$ cat config.mk
export PLATFORM = asap7
export DESIGN_NAME = student_or8way
export DESIGN_NICKNAME = d
export VERILOG_FILES = /design/src/rtl/student_or8way.sv
export SDC_FILE = /design/constraint.sdc
export NUM_CORES = 1
export LEC_CHECK = 0
export BUFFER_PORTS_ARGS = -buffer_cell BUFx2_ASAP7_75t_R
export CAP_MARGIN = 15
export CORE_AREA = 2 2 6.1 6.3
export CORNER = BC
export DETAILED_ROUTE_END_ITERATION = 12
export DIE_AREA = 0 0 8.1 8.3
export GPL_TIMING_DRIVEN = 0
export MAX_ROUTING_LAYER = M5
export PLACE_DENSITY = 0.77
export SLEW_MARGIN = 20
export SYNTH_ARGS = -nofsm -noshare
export SYNTH_HDL_FRONTEND = slang
export SYNTH_SLANG_ARGS = --single-unit
$ cat constraint.sdc
# times in ps, capacitances in fF
create_clock -name clk -period 435 [get_ports clk]
set_input_delay 87 -clock clk [delete_from_list [all_inputs] [get_ports clk]]
set_output_delay 87 -clock clk [all_outputs]
set_load 1 [all_outputs]
$ cat src/rtl/student_or8way.sv
// 8-input OR reduction with registered companions: delayed OR, popcount,
// lowest set index, a sticky "seen a one" flag and a rising-edge pulse.
module student_or8way (
  input  logic       clk,
  input  logic       rst_n,
  input  logic [7:0] in,
  input  logic       clr,
  output logic       out,
  output logic       out_q,
  output logic       sticky,
  output logic [2:0] first_idx,
  output logic [3:0] count,
  output logic       rise
);

  logic       out_q_prev_r;
  logic [3:0] count_s;
  logic [2:0] first_idx_s;

  function automatic logic [3:0] popcount8(input logic [7:0] v);
    logic [3:0] acc;
    acc = 4'd0;
    for (int i = 0; i < 8; i++) begin
      acc = acc + {3'b000, v[i]};
    end
    return acc;
  endfunction

  // Scan from the top down so the last hit is the lowest set bit; all-zero gives 0.
  function automatic logic [2:0] lowest_idx8(input logic [7:0] v);
    logic [2:0] idx;
    idx = 3'd0;
    for (int i = 7; i >= 0; i--) begin
      idx = v[i] ? 3'(i) : idx;
    end
    return idx;
  endfunction

  // Combinational reduction plus the per-word statistics fed to the registers.
  always_comb begin
    out         = |in;
    count_s     = popcount8(in);
    first_idx_s = lowest_idx8(in);
  end

  // Registered outputs; set of sticky takes priority over clr.
  always_ff @(posedge clk) begin
    if (!rst_n) begin
      out_q        <= 1'b0;
      out_q_prev_r <= 1'b0;
      sticky       <= 1'b0;
      first_idx    <= 3'd0;
      count        <= 4'd0;
      rise         <= 1'b0;
    end else begin
      out_q        <= out;
      out_q_prev_r <= out_q;
      rise         <= out_q & ~out_q_prev_r;
      first_idx    <= first_idx_s;
      count        <= count_s;
      if (out) begin
        sticky <= 1'b1;
      end else if (clr) begin
        sticky <= 1'b0;
      end else begin
        sticky <= sticky;
      end
    end
  end

endmodule

After elaboration in Yosys (flattened, before gate mapping)
Index checks and enable logic that the tools add are counted.
W data, S select, Z words.
- output and inout bits: 11
- logic and storage cells: 32
- input port bits: 11
- register bits after elaboration: 11
- reductions and logical operators: 5
- bitwise logic cells: 3
- add/subtract/negate cells: 7
- multiplexer cells: 9
- operators by type and width (kind ; number):
    $add A4 B1 Y4 ; 4
    $mux W3 ; 4
    $reduce_or A8 Y1 ; 1
    $reduce_or A5 Y1 ; 1
    $add A3 B1 Y4 ; 1
    $mux W2 ; 2
    $add A2 B1 Y3 ; 1
    $mux W1 ; 3
    $reduce_or A3 Y1 ; 1
    $add A1 B1 Y2 ; 1
    $not A1 Y1 ; 2
    $reduce_bool A2 Y1 ; 1
    $reduce_or A2 Y1 ; 1
    $and A1 B1 Y1 ; 1

Longest topological paths before layout
Gate-level depths: netlist of the first run.
- word-level depth: 7
- gate-level depth with buffers: 10
- depth with buffers taken out: 10

Worst setup path before layout of the first run
No wires, ideal clock.
- kind: input to register
- start point: input port in[1]
- end point: register count[3]
- buffers on the path: 0
- setup time: 15.2 ps
- data required time: 419.8 ps
- path slack: 77.5 ps
- cell stages on the path: 10
- arrival: 342.2 ps
- cells stage by stage: INVx1 > FAx1 > FAx1 > INVx1 > FAx1 > INVx1 > FAx1 > OR3x1 > INVx1 > AND4x1
- longest elaborated chain between the ends: 7
- ends and longest elaborated chain (what ; RTL line ; source):
    from (decl) ; 6 ; input logic [7:0] in,
    $add A1 B1 Y2 ; 24 ; acc = acc + {3'b000, v[i]};
    $add A2 B1 Y3 ; 24 ;
    $add A3 B1 Y4 ; 24 ;
    $add A4 B1 Y4 (4 in a row) ; 24 ;
    to (signal assigned) ; 60 ; count <= count_s;
    to (decl) ; 12 ; output logic [3:0] count,
No other way between the ends.
A chain may end at the register's enable or synchronous reset.

Worst setup path in the final report of the first run
- start point: input port in[1]
- end point: register count[2]
The elaborated chain is that of the path after synthesis.

==> results of run 1 <==
[kinds of logic after synthesis]
kind of cell	after synthesis
flip-flops	11
AND/OR/NAND/NOR	19
buffers and inverters	23
AO/OA/AOI/OAI	6
adder cells (fa/ha/maj)	4
XOR/XNOR	1
[routing by layer]
metal  vias up  track usage [%]  part of all wire [%]
M1         236                -                     -
M2         266            4.794                    36
M3          22            4.550                    44
M4          10            1.020                   9.0
M5           0            2.676                    11
M6           0                -                     0
M7           -                -                     0
[synth_stat cells]
master    instances  share of area (%)
XNOR2x2           1                2.1
BUFx2             1               0.95
AND2x2            3                3.4
OR2x2             1                1.1
DFFHQNx1         11                 42
OR3x1             2                2.3
FAx1              4                 11
AND5x1            1                1.5
AO21x1            2                2.3
NAND2x1           3                3.4
AND4x1            3                4.0
OA21x2            1                1.3
BUFx3             1                1.1
OR5x1             1                1.5
INVx1            21                 12
AND3x1            2                2.3
OAI21x1           1                1.5
OA211x2           2                3.0
NOR2x1            2                2.3
OR4x1             1                1.3
[sequential cells by signal, indices dropped and copies added, names as in the netlist]
name,flops
count,4
first_idx,3
out_q,1
out_q_prev_r,1
rise,1
sticky,1
[metrics by stage]
| step | cells | hold WS [ps] |
|---|---|---|
| global route | 119 | 35.54 |
| CTS | 119 | 33.86 |
| global placement | 115 | 33.32 |
| detailed placement | 115 | 33.75 |
| floorplan | 64 | 33.10 |
| finish | 119 | 33.56 |
[worst register-to-register path: cells and delay by family (launching register included)]
| family | cells | stage delay (ps) |
|---|---|---|
| flops | 1 | 35 |
| buf+inv | 1 | 11 |
| simple gates | 1 | 19 |
[where the power goes]
| group | total, mW | switching, mW | internal [mW] |
|---|---|---|---|
| Clock | 0.0242 | 0.0120 | 0.0122 |
| Sequential | 0.0443 | 0.00105 | 0.0432 |
| Combinational | 0.0314 | 0.0156 | 0.0158 |
[path summary, 6_finish.rpt]
path / cells after the start / to
setup / recovery: 11 / count[2]
hold / removal: 1 / rise
setup reg to reg: 2 / rise
hold reg to reg: 1 / rise
[cell type report]
cell class / count / area, um2 / share of cell area (%)
clock buffers: 4 / 0.2916 / 2.813
flip-flops and latches: 11 / 3.208 / 30.94
repair buffers: 21 / 1.531 / 14.77
multi-input cells: 30 / 3.383 / 32.63
well taps: 30 / 0.8748 / 8.439
plain buffers: 2 / 0.1604 / 1.547
inverters: 21 / 0.9185 / 8.861
==> impl_metrics.csv, run 1 <==
group,metric,value,unit
outcome,status,"finished, final reports clean",
logic_synthesis,syn_avg_cell_area,0.1198,um2
worst_setup_path,worstSetupPathType,"input pin to flip-flop",
grt,grt_usage,3.403,%
logic_synthesis,yosys_warnings,1,
worst_setup_path,arrival,372,ps
detailed_routing,wl_m2,48,um
detailed_routing,drc_errors,0,
place,place_ws,47.37,ps
timing,setup-tns-final,0,ps
clock_network,clock_latency,29,ps
logic_synthesis,seq_area_frac_synth,41.83,%
floorplanning,core.rowCount,15,
timing,rsz0062_at_grt,"false",
detailed_routing,vias,534,
clock_network,cts_tree,"done",
finish,nFillCells,99,
logic_synthesis,ys_ff_latch,11,
timing,final.period_utilization,80.55,%
grt,grt_pass1_wl,221,um
timing,fin_worst_skew,1.235,ps
grt,grt_overflow_total,0,
place,hpwl,123.6,um
finish,drive_gt1_share,39.33,%
grt,grt_pass1_vias,540,
power_and_ir_drop,finalPower,0.09986,mW
finish,final_cell_mix,"26 x BUFx2, 21 x INVx1, 11 x DFFHQNx1",
power_and_ir_drop,ir_worst_vdd,1913,uV
logic_synthesis,synth-compound-area-share,8.175,%
logic_synthesis,synth_comb_area_leader,"simple AND/OR/NAND/NOR gates",
floorplanning,die-area,67.23,um2
worst_setup_path,crit_slowest_cell,"FAx1",
clock_network,clock_sinks,11,
finish,fin_util,64.05,%
finish,area_growth,35.17,%
worst_setup_path,critical_path.max_stage_delay,62,ps
job,drv_cap,0,
logic_synthesis,synth_cell_types,20,
floorplanning,die_w,8.100,um
worst_setup_path,worstPathMaxFanout,4,
worst_hold_path,min_path_type,"flip-flop to flip-flop",
power_and_ir_drop,leakage,5.951,nW
grt,grt_max_degree,11,
detailed_routing,routedWlPerCell,1.118,um
detailed_routing,first_pass_iters,2,
logic_synthesis,synth_xor_area_share,2.091,%
floorplanning,fp.dieH,8.300,um
worst_setup_path,path_cells,"BUFx2 > INVx1 > FAx1 > FAx1 > INVx1 > FAx1 > INVx1 > FAx1 > OR3x1 > NAND2x1 > OA211x2",
timing,finalWorstSetupSlack,84.61,ps
timing,drv_slew,0,
clock_network,postCtsSetupRepairBufs,0,
logic_synthesis,synth-simple-area-share,23.19,%
clock_network,clk_pin_slew,14,ps
finish,nNetsFinal,105,
timing,setup_violations,0,
power_and_ir_drop,power_density,9633,nW/um2
detailed_routing,postRouteAntennaNets,0,
timing,slew_headroom,79.41,%
logic_synthesis,syn_inst,64,
logic_synthesis,syn-cell-area,7.669,um2
clock_network,clock_path_buffers,2,
worst_hold_path,hold_start,"out_q_prev_r",
detailed_routing,m4_wirelength,12,um
clock_network,htree_num_levels,1,
detailed_routing,drt-total-wl,133,um
timing,hold_viol,0,
worst_setup_path,cp-start-kind,"input pin",
floorplanning,design.core.area,16.18,um2
worst_setup_path,cp_top_family,"adder cells",
worst_setup_path,cp-end-kind,"flip-flop",
worst_setup_path,crit_required,456,ps
finish,layout_commonest_cell,"BUFx2",
worst_setup_path,path_buf_inv,4,
place,place_area,10.07,um2
place,gp_congestion,0.5770,
worst_setup_path,reg2reg_setup_slack,364,ps
clock_network,cts_buffers,3,
logic_synthesis,synth_nets,79,
timing,fin_crit,350.4,ps
worst_setup_path,critPathLaunch,"in[1]",
clock_network,ctsHoldBuffers,0,
floorplanning,initial_core_util,47.39,%
detailed_routing,via_per_inst,4.487,
clock_network,root_buffer,"BUFx2",
floorplanning,pin_count,22,
logic_synthesis,synth_fa_ha_area_share,10.65,%
worst_setup_path,crit_path_frequent_cell,"FAx1",
clock_network,cts_resized,0,
detailed_routing,drt_iter0_drc,14,
detailed_routing,wl_m3,58,um
finish,design_area,10.37,um2
finish,antenna_cells,0,
place,portBuffers,21,
timing,max_slew.worst_pin.slew,65.90,ps
worst_setup_path,regToRegStartpoint,"out_q",
timing,max_clock_freq,2.854,GHz
Note: power is estimated with default switching activity, not from simulation.
==> run 2: changes to the inputs <==
Settings changed: ABC_AREA from default to 1, CORE_AREA 2 2 6.1 6.3 to default, CORE_MARGIN from default to 2, CORE_UTILIZATION from default to 44, DIE_AREA 0 0 8.1 8.3 to default, PLACE_DENSITY 0.77 to 0.75.
Clock period 435 ps to 290 ps, I/O delays scaled along.
==> run 2 against run 1 <==
Against the previous run: critical path type unchanged; total power is 56% higher; largest cell class unchanged; worst hold slack improved by 0.35 ps; combinational power increased by 69%; final area is 15% higher; cell count increased by 8.4%; worst setup slack lost 68 ps; sequential power grew 49%; routed wire length up 15%; global-route usage increased by 0.34 points.
==> impl_metrics.csv, run 2 <==
group,metric,value,unit
outcome,status,"finished, final reports clean",
finish,drive_gt1_share,41.41,%
power_and_ir_drop,ir_worst_vdd,3385,uV
finish,top_register,"count",
place,place_area,10.85,um2
worst_setup_path,crit_required,311,ps
worst_setup_path,cp_top_family,"adder cells",
grt,grt_overflow_total,0,
finish,nNetsFinal,115,
logic_synthesis,synth-main-ff-cell,"DFFHQNx1",
worst_setup_path,r2r_cells,2,
worst_setup_path,regToRegStartpoint,"out_q",
worst_setup_path,crit_path_frequent_cell,"FAx1",
clock_network,clock_sinks,11,
finish,top_regs,"count x4, first_idx x3",
detailed_routing,drt_iter0_drc,9,
power_and_ir_drop,pwr-share-comb,34.1,%
floorplanning,design.core.area,17.28,um2
timing,finalWorstSetupSlack,16.28,ps
finish,layout_commonest_cell,"BUFx2",
timing,fin_worst_skew,1.391,ps
place,hpwl,133,um
logic_synthesis,synth_area_leaders,"DFFHQNx1 38%, INVx1 10%, FAx1 9.7%, NOR2x1 7.3%, AND3x1 5.2%",
logic_synthesis,yosys.cell_count.top_type,"INVx1",
place,gp_congestion,0.5474,
job,drv_cap,0,
finish,instances_no_fill,129,
timing,slew_headroom,82.16,%
finish,area_growth,41.84,%
detailed_routing,drt-total-wl,153,um
worst_setup_path,path_buf_inv,5,
place,place_ws,-32.18,ps
worst_setup_path,critical_path.max_stage_delay,53,ps
clock_network,clock_latency,29,ps
finish,fin_util,68.95,%
logic_synthesis,synthTopCellsByCount,"20 x INVx1, 11 x DFFHQNx1, 7 x NOR2x1",
worst_hold_path,worst_hold_path.num_cells,1,
finish,largest_reg_flops,4,
timing,setup-tns-final,0,ps
grt,grt_pass1_wl,251,um
timing,max_clock_freq,3.653,GHz
floorplanning,die_w,8.368,um
timing,final.period_utilization,94.39,%
timing,fin_crit,273.7,ps
worst_setup_path,path_depth,11,
logic_synthesis,synthArstFlopShare,0,%
clock_network,clk_pin_slew,14,ps
floorplanning,initial_core_util,48.61,%
grt,grt_pass1_vias,599,
logic_synthesis,syn_avg_cell_area,0.1183,um2
worst_setup_path,cp-start-kind,"input pin",
floorplanning,pin_count,22,
worst_setup_path,arrival,294,ps
finish,design_area,11.91,um2
timing,drv_slew,0,
detailed_routing,via_per_inst,4.566,
power_and_ir_drop,power_density,13060,nW/um2
timing,whs,33.91,ps
logic_synthesis,syn_inst,71,
clock_network,ctsHoldBuffers,0,
worst_setup_path,cp-end-kind,"flip-flop",
timing,hold_viol,0,
clock_network,root_buffer,"BUFx2",
finish,final_cell_mix,"22 x BUFx2, 18 x INVx1, 11 x DFFHQNx1",
power_and_ir_drop,p_int,0.1072,mW
worst_setup_path,critPathLaunch,"in[0]",
power_and_ir_drop,p_seq_share,42.3,%
clock_network,htree_num_levels,1,
logic_synthesis,ys_ff_latch,11,
logic_synthesis,synth_nets,86,
logic_synthesis,syn-cell-area,8.398,um2
worst_setup_path,critPathCapture,"count[3]",
logic_synthesis,yosys_warnings,1,
worst_hold_path,min_path_type,"flip-flop to flip-flop",
clock_network,cts_buffers,3,
place,portBuffers,21,
finish,antenna_cells,0,
grt,grt_usage,3.740,%
detailed_routing,vias,589,
timing,setup_violations,0,
detailed_routing,first_pass_iters,2,
floorplanning,die-area,70.02,um2
detailed_routing,postRouteAntennaNets,0,
worst_setup_path,path_cells,"BUFx12f > INVx4 > FAx1 > FAx1 > INVx1 > FAx1 > INVx1 > FAx1 > INVx1 > AND3x1 > AND4x1",
worst_setup_path,crit_slowest_cell,"FAx1",
power_and_ir_drop,leakage,6.937,nW
timing,max_slew.worst_pin.slew,57.08,ps
place,place_inst,122,
worst_setup_path,r2r_end,"rise",
floorplanning,fp.dieH,8.368,um
logic_synthesis,yosysTopAreaCellShare,38.19,%
worst_setup_path,reg2reg_setup_slack,212,ps
floorplanning,core.rowCount,15,
worst_setup_path,worstPathMaxFanout,3,
power_and_ir_drop,finalPower,0.1555,mW
logic_synthesis,synth_cell_types,15,
clock_network,cts_tree,"done",
power_and_ir_drop,power_switching_share,31.06,%
grt,grt_max_degree,8,
detailed_routing,routedWlPerCell,1.186,um
logic_synthesis,synth.largest_area_cell,"DFFHQNx1",
power_and_ir_drop,p_switching,0.04832,mW
worst_setup_path,worstSetupPathType,"input pin to flip-flop",
detailed_routing,drc_errors,0,
logic_synthesis,seq_area_frac_synth,38.19,%
clock_network,clock_path_buffers,2,
power_and_ir_drop,power_frac_clock,23.6,%
[run 2: changes by cell type in the layout (fill, tap and decap cells not counted), moves of 3 or more]
cell / previous run / this run
AOI21x1: 0 / 3
NOR2x2: 0 / 3
INVx2: 0 / 3
NOR2x1: 2 / 7
AND3x1: 2 / 5
INVx1: 21 / 18
BUFx2: 26 / 22
[run 2: repair_timing]
item                                    4_1_cts  5_1_grt
setup buffers                                 0        3
endpoints found under the hold margin         0        0
endpoints found under the setup margin        0        3
resized for setup                             0       15
[run 2: area by class of cell]
| type | count | area [um2] |
|---|---|---|
| well taps | 30 | 0.8748 |
| flip-flops and latches | 11 | 3.208 |
| repair buffers | 24 | 2.245 |
| inverters | 24 | 1.210 |
| fillers | 105 | 5.365 |
| clock buffers | 4 | 0.2916 |
| multi-input cells | 36 | 4.082 |
[run 2: how the worst min path moves through the flow]
stage	from	to
after floorplan	out_q_prev_r	rise
after CTS	out_q_prev_r	rise
after global routing	out_q_prev_r	rise
final	out_q_prev_r	rise
after global placement	out_q_prev_r	rise
after detailed placement	out_q_prev_r	rise
[run 2: cells by family (layout without fill, tap and decap cells)]
logic type                 count (synthesis)  after routing  share of synthesized area [%]
AOI/OAI and AO/OA                          9              9                          11.28
adders and majority gates                  4              4                          9.722
buffers and inverters                     24             52                          13.19
DFF                                       11             11                          38.19
and+or+nand+nor                           23             23                          27.60
[run 2: routing by layer]
layer | vias up | wire length [um] | track usage (%)
M7 | - | 0 | -
M6 | 0 | 0 | -
M5 | 0 | 13 | 2.230
M4 | 12 | 17 | 1.310
M3 | 33 | 69 | 5.408
M2 | 292 | 53 | 5.239
M1 | 252 | - | -
[run 2: power by group through the flow]
stage	Clock [mW]	Sequential, mW	Combinational [mW]
floorplan	0	0.0675	0.0351
global placement	0	0.0676	0.0494
detailed placement	0	0.0677	0.0499
CTS	0.0370	0.0659	0.0500
global route	0.0393	0.0660	0.0562
finish	0.0367	0.0658	0.0530
[run 2: worst reg2reg max path, delay by kind of cell (launching register included)]
kind	cells	stage delay, ps
buffers and inverters	1	11
flip-flops	1	41
AND/OR/NAND/NOR	1	19
==> run 3: changes to the inputs <==
Settings changed: ABC_AREA 1 to default, ABC_CLOCK_PERIOD_IN_PS from default to 290, CORE_UTILIZATION 44 to 43, RECOVER_POWER from default to 100.
==> run 3 against run 2 <==
Against the previous run: total power is 1.7% higher; critical path depth stayed put; sequential power is 0.9% higher; cell count is 6.2% lower; via count is 2.5% lower; core utilization is 2.1 points lower; combinational power is 4.2% higher; non-clock buffer count is 1 higher; register-to-register slack better by 6 ps; worst hold slack better by 0.23 ps; count of clock-buffer cells in the layout stayed put; global-route usage is 0.058 points lower.
==> impl_metrics.csv, run 3 (same netlist as run 1, synthesis figures left out) <==
group,metric,value,unit
worst_setup_path,critPathLaunch,"in[1]",
timing,max_slew.worst_pin.slew,70.67,ps
floorplanning,core.rowCount,15,
floorplanning,fp.dieH,8.223,um
finish,instances_no_fill,121,
floorplanning,die_w,8.223,um
detailed_routing,via_per_inst,4.744,
detailed_routing,postRouteAntennaNets,0,
worst_setup_path,cp-end-kind,"flip-flop",
worst_setup_path,reg2reg_setup_slack,218,ps
worst_setup_path,crit_slowest_cell,"FAx1",
grt,grt_pass1_wl,241,um
clock_network,ctsHoldBuffers,0,
worst_setup_path,critical_path.max_stage_delay,48,ps
worst_setup_path,cp-start-kind,"input pin",
floorplanning,initial_core_util,45.54,%
floorplanning,die-area,67.62,um2
finish,final_cell_mix,"24 x BUFx2, 18 x INVx1, 11 x DFFHQNx1",
clock_network,clock_latency,29,ps
worst_hold_path,min_path_type,"flip-flop to flip-flop",
finish,area_growth,46.77,%
detailed_routing,drt-total-wl,146,um
worst_setup_path,arrival,308,ps
place,gp_congestion,0.5437,
detailed_routing,drt_iter0_drc,0,
detailed_routing,vias,574,
timing,max_clock_freq,3.481,GHz
worst_setup_path,crit_path_frequent_cell,"FAx1",
clock_network,root_buffer,"BUFx2",
floorplanning,pin_count,22,
detailed_routing,routedWlPerCell,1.207,um
finish,nFillCells,99,
grt,grt_max_degree,11,
place,place_ws,-61.29,ps
worst_setup_path,r2r_cells,2,
finish,drive_gt1_share,43.96,%
timing,setup_violations,0,
place,hpwl,124.6,um
power_and_ir_drop,finalPower,0.1582,mW
clock_network,clock_path_buffers,2,
place,portBuffers,21,
place,place_area,10.53,um2
power_and_ir_drop,power_density,14060,nW/um2
timing,final.period_utilization,99.07,%
timing,drv_slew,0,
timing,rsz0062_at_grt,"true",
finish,largest_reg_flops,4,
worst_setup_path,r2r_end,"sticky",
timing,hold_viol,0,
outcome,status,"finished, final reports clean",
power_and_ir_drop,ir_worst_vdd,3859,uV
detailed_routing,drc_errors,0,
grt,grt_pass1_vias,570,
worst_setup_path,crit_required,311,ps
clock_network,cts_buffers,3,
worst_setup_path,worstPathMaxFanout,4,
place,place_inst,115,
power_and_ir_drop,leakage,6.864,nW
grt,grt_overflow_total,0,
job,drv_cap,0,
finish,fin_util,66.84,%
finish,top_register,"count",
timing,fin_crit,287.3,ps
finish,top_regs,"count x4, first_idx x3",
finish,nNetsFinal,107,
clock_network,cts_tree,"done",
clock_network,clk_pin_slew,15,ps
timing,finalWorstSetupSlack,2.685,ps
timing,fin_worst_skew,0.05870,ps
floorplanning,design.core.area,16.84,um2
worst_setup_path,path_cells,"BUFx6f > INVx6 > FAx1 > FAx1 > INVx1 > FAx1 > INVx1 > FAx1 > OR3x1 > NAND2x1 > OA211x2",
finish,design_area,11.26,um2
finish,antenna_cells,0,
worst_setup_path,worstSetupPathType,"input pin to flip-flop",
clock_network,htree_num_levels,1,
worst_setup_path,regToRegStartpoint,"sticky",
finish,layout_commonest_cell,"BUFx2",
grt,grt_usage,3.683,%
worst_setup_path,critPathCapture,"count[2]",
clock_network,clock_sinks,11,
detailed_routing,first_pass_iters,1,
timing,slew_headroom,77.92,%
run 3: cell count changes in the layout (fill, tap and decap cells not counted), moves of 3 or more:
cell / before / now
NOR2x1: 7 / 2
NOR2x2: 3 / 0
AOI21x1: 3 / 0
AND3x1: 5 / 2
INVx2: 3 / 0
run 3: per-layer routing:
metal / global-route usage, % / share of wire, % / routed length [um] / up-vias
M1: - / - / - / 241
M2: 4.915 / 33 / 48 / 296
M3: 4.679 / 44 / 64 / 28
M4: 2.358 / 14 / 20 / 9
M5: 2.266 / 7.5 / 11 / 0
M6: - / 0 / 0 / 0
M7: - / 0 / 0 / -
run 3: metrics by stage:
stage                     setup TNS (ps)  hold slack (ps)
final                                  0            34.15
after global routing              -21.38            35.10
after CTS                              0            34.96
after detailed placement          -181.7            34.84
after global placement            -182.3            34.31
after floorplan                   -48.20            33.10
run 3: worst min path at each step:
stage                      start   end  slack [ps]  depth (start not counted)
finish              out_q_prev_r  rise          34                          1
global route        out_q_prev_r  rise          35                          1
CTS                 out_q_prev_r  rise          35                          1
detailed placement  out_q_prev_r  rise          35                          1
global placement    out_q_prev_r  rise          34                          1
floorplan           out_q_prev_r  rise          33                          1
run 3: critical path: cells and delay by family:
kind / cells / cell delay [ps]
adder cells (fa/ha/maj): 4 / 141
buffers and inverters: 4 / 43
AND/OR/NAND/NOR: 2 / 43
AO/OA/AOI/OAI: 1 / 20
run 3: cell type report:
cell class                      instances  area, um2  area share, %
Buffer                                  2     0.1458          1.295
Clock buffer                            4     0.2916          2.591
Inverter                               21      1.196          10.62
Multi-Input combinational cell         30      3.383          30.05
Sequential cell                        11      3.208          28.50
Tap cell                               30     0.8748          7.772
Timing Repair Buffer                   23      2.158          19.17
run 3: power breakdown:
| part | total [mW] | internal [mW] | leakage (nW) | switching (mW) |
|---|---|---|---|---|
| clock network | 0.0366 | 0.0183 | 0.174 | 0.0183 |
| registers | 0.0664 | 0.0648 | 1.75 | 0.00159 |
| logic | 0.0552 | 0.0295 | 4.94 | 0.0258 |
| total | 0.158 | 0.113 | 6.86 | 0.0457 |
run 3: repair_timing:
action | 4_1_cts | 5_1_grt
pin swaps | 3 | 5
setup buffers | 3 | 0
cloned | 0 | 0
setup endpoints to repair | 3 | 3
resized for setup | 3 | 9
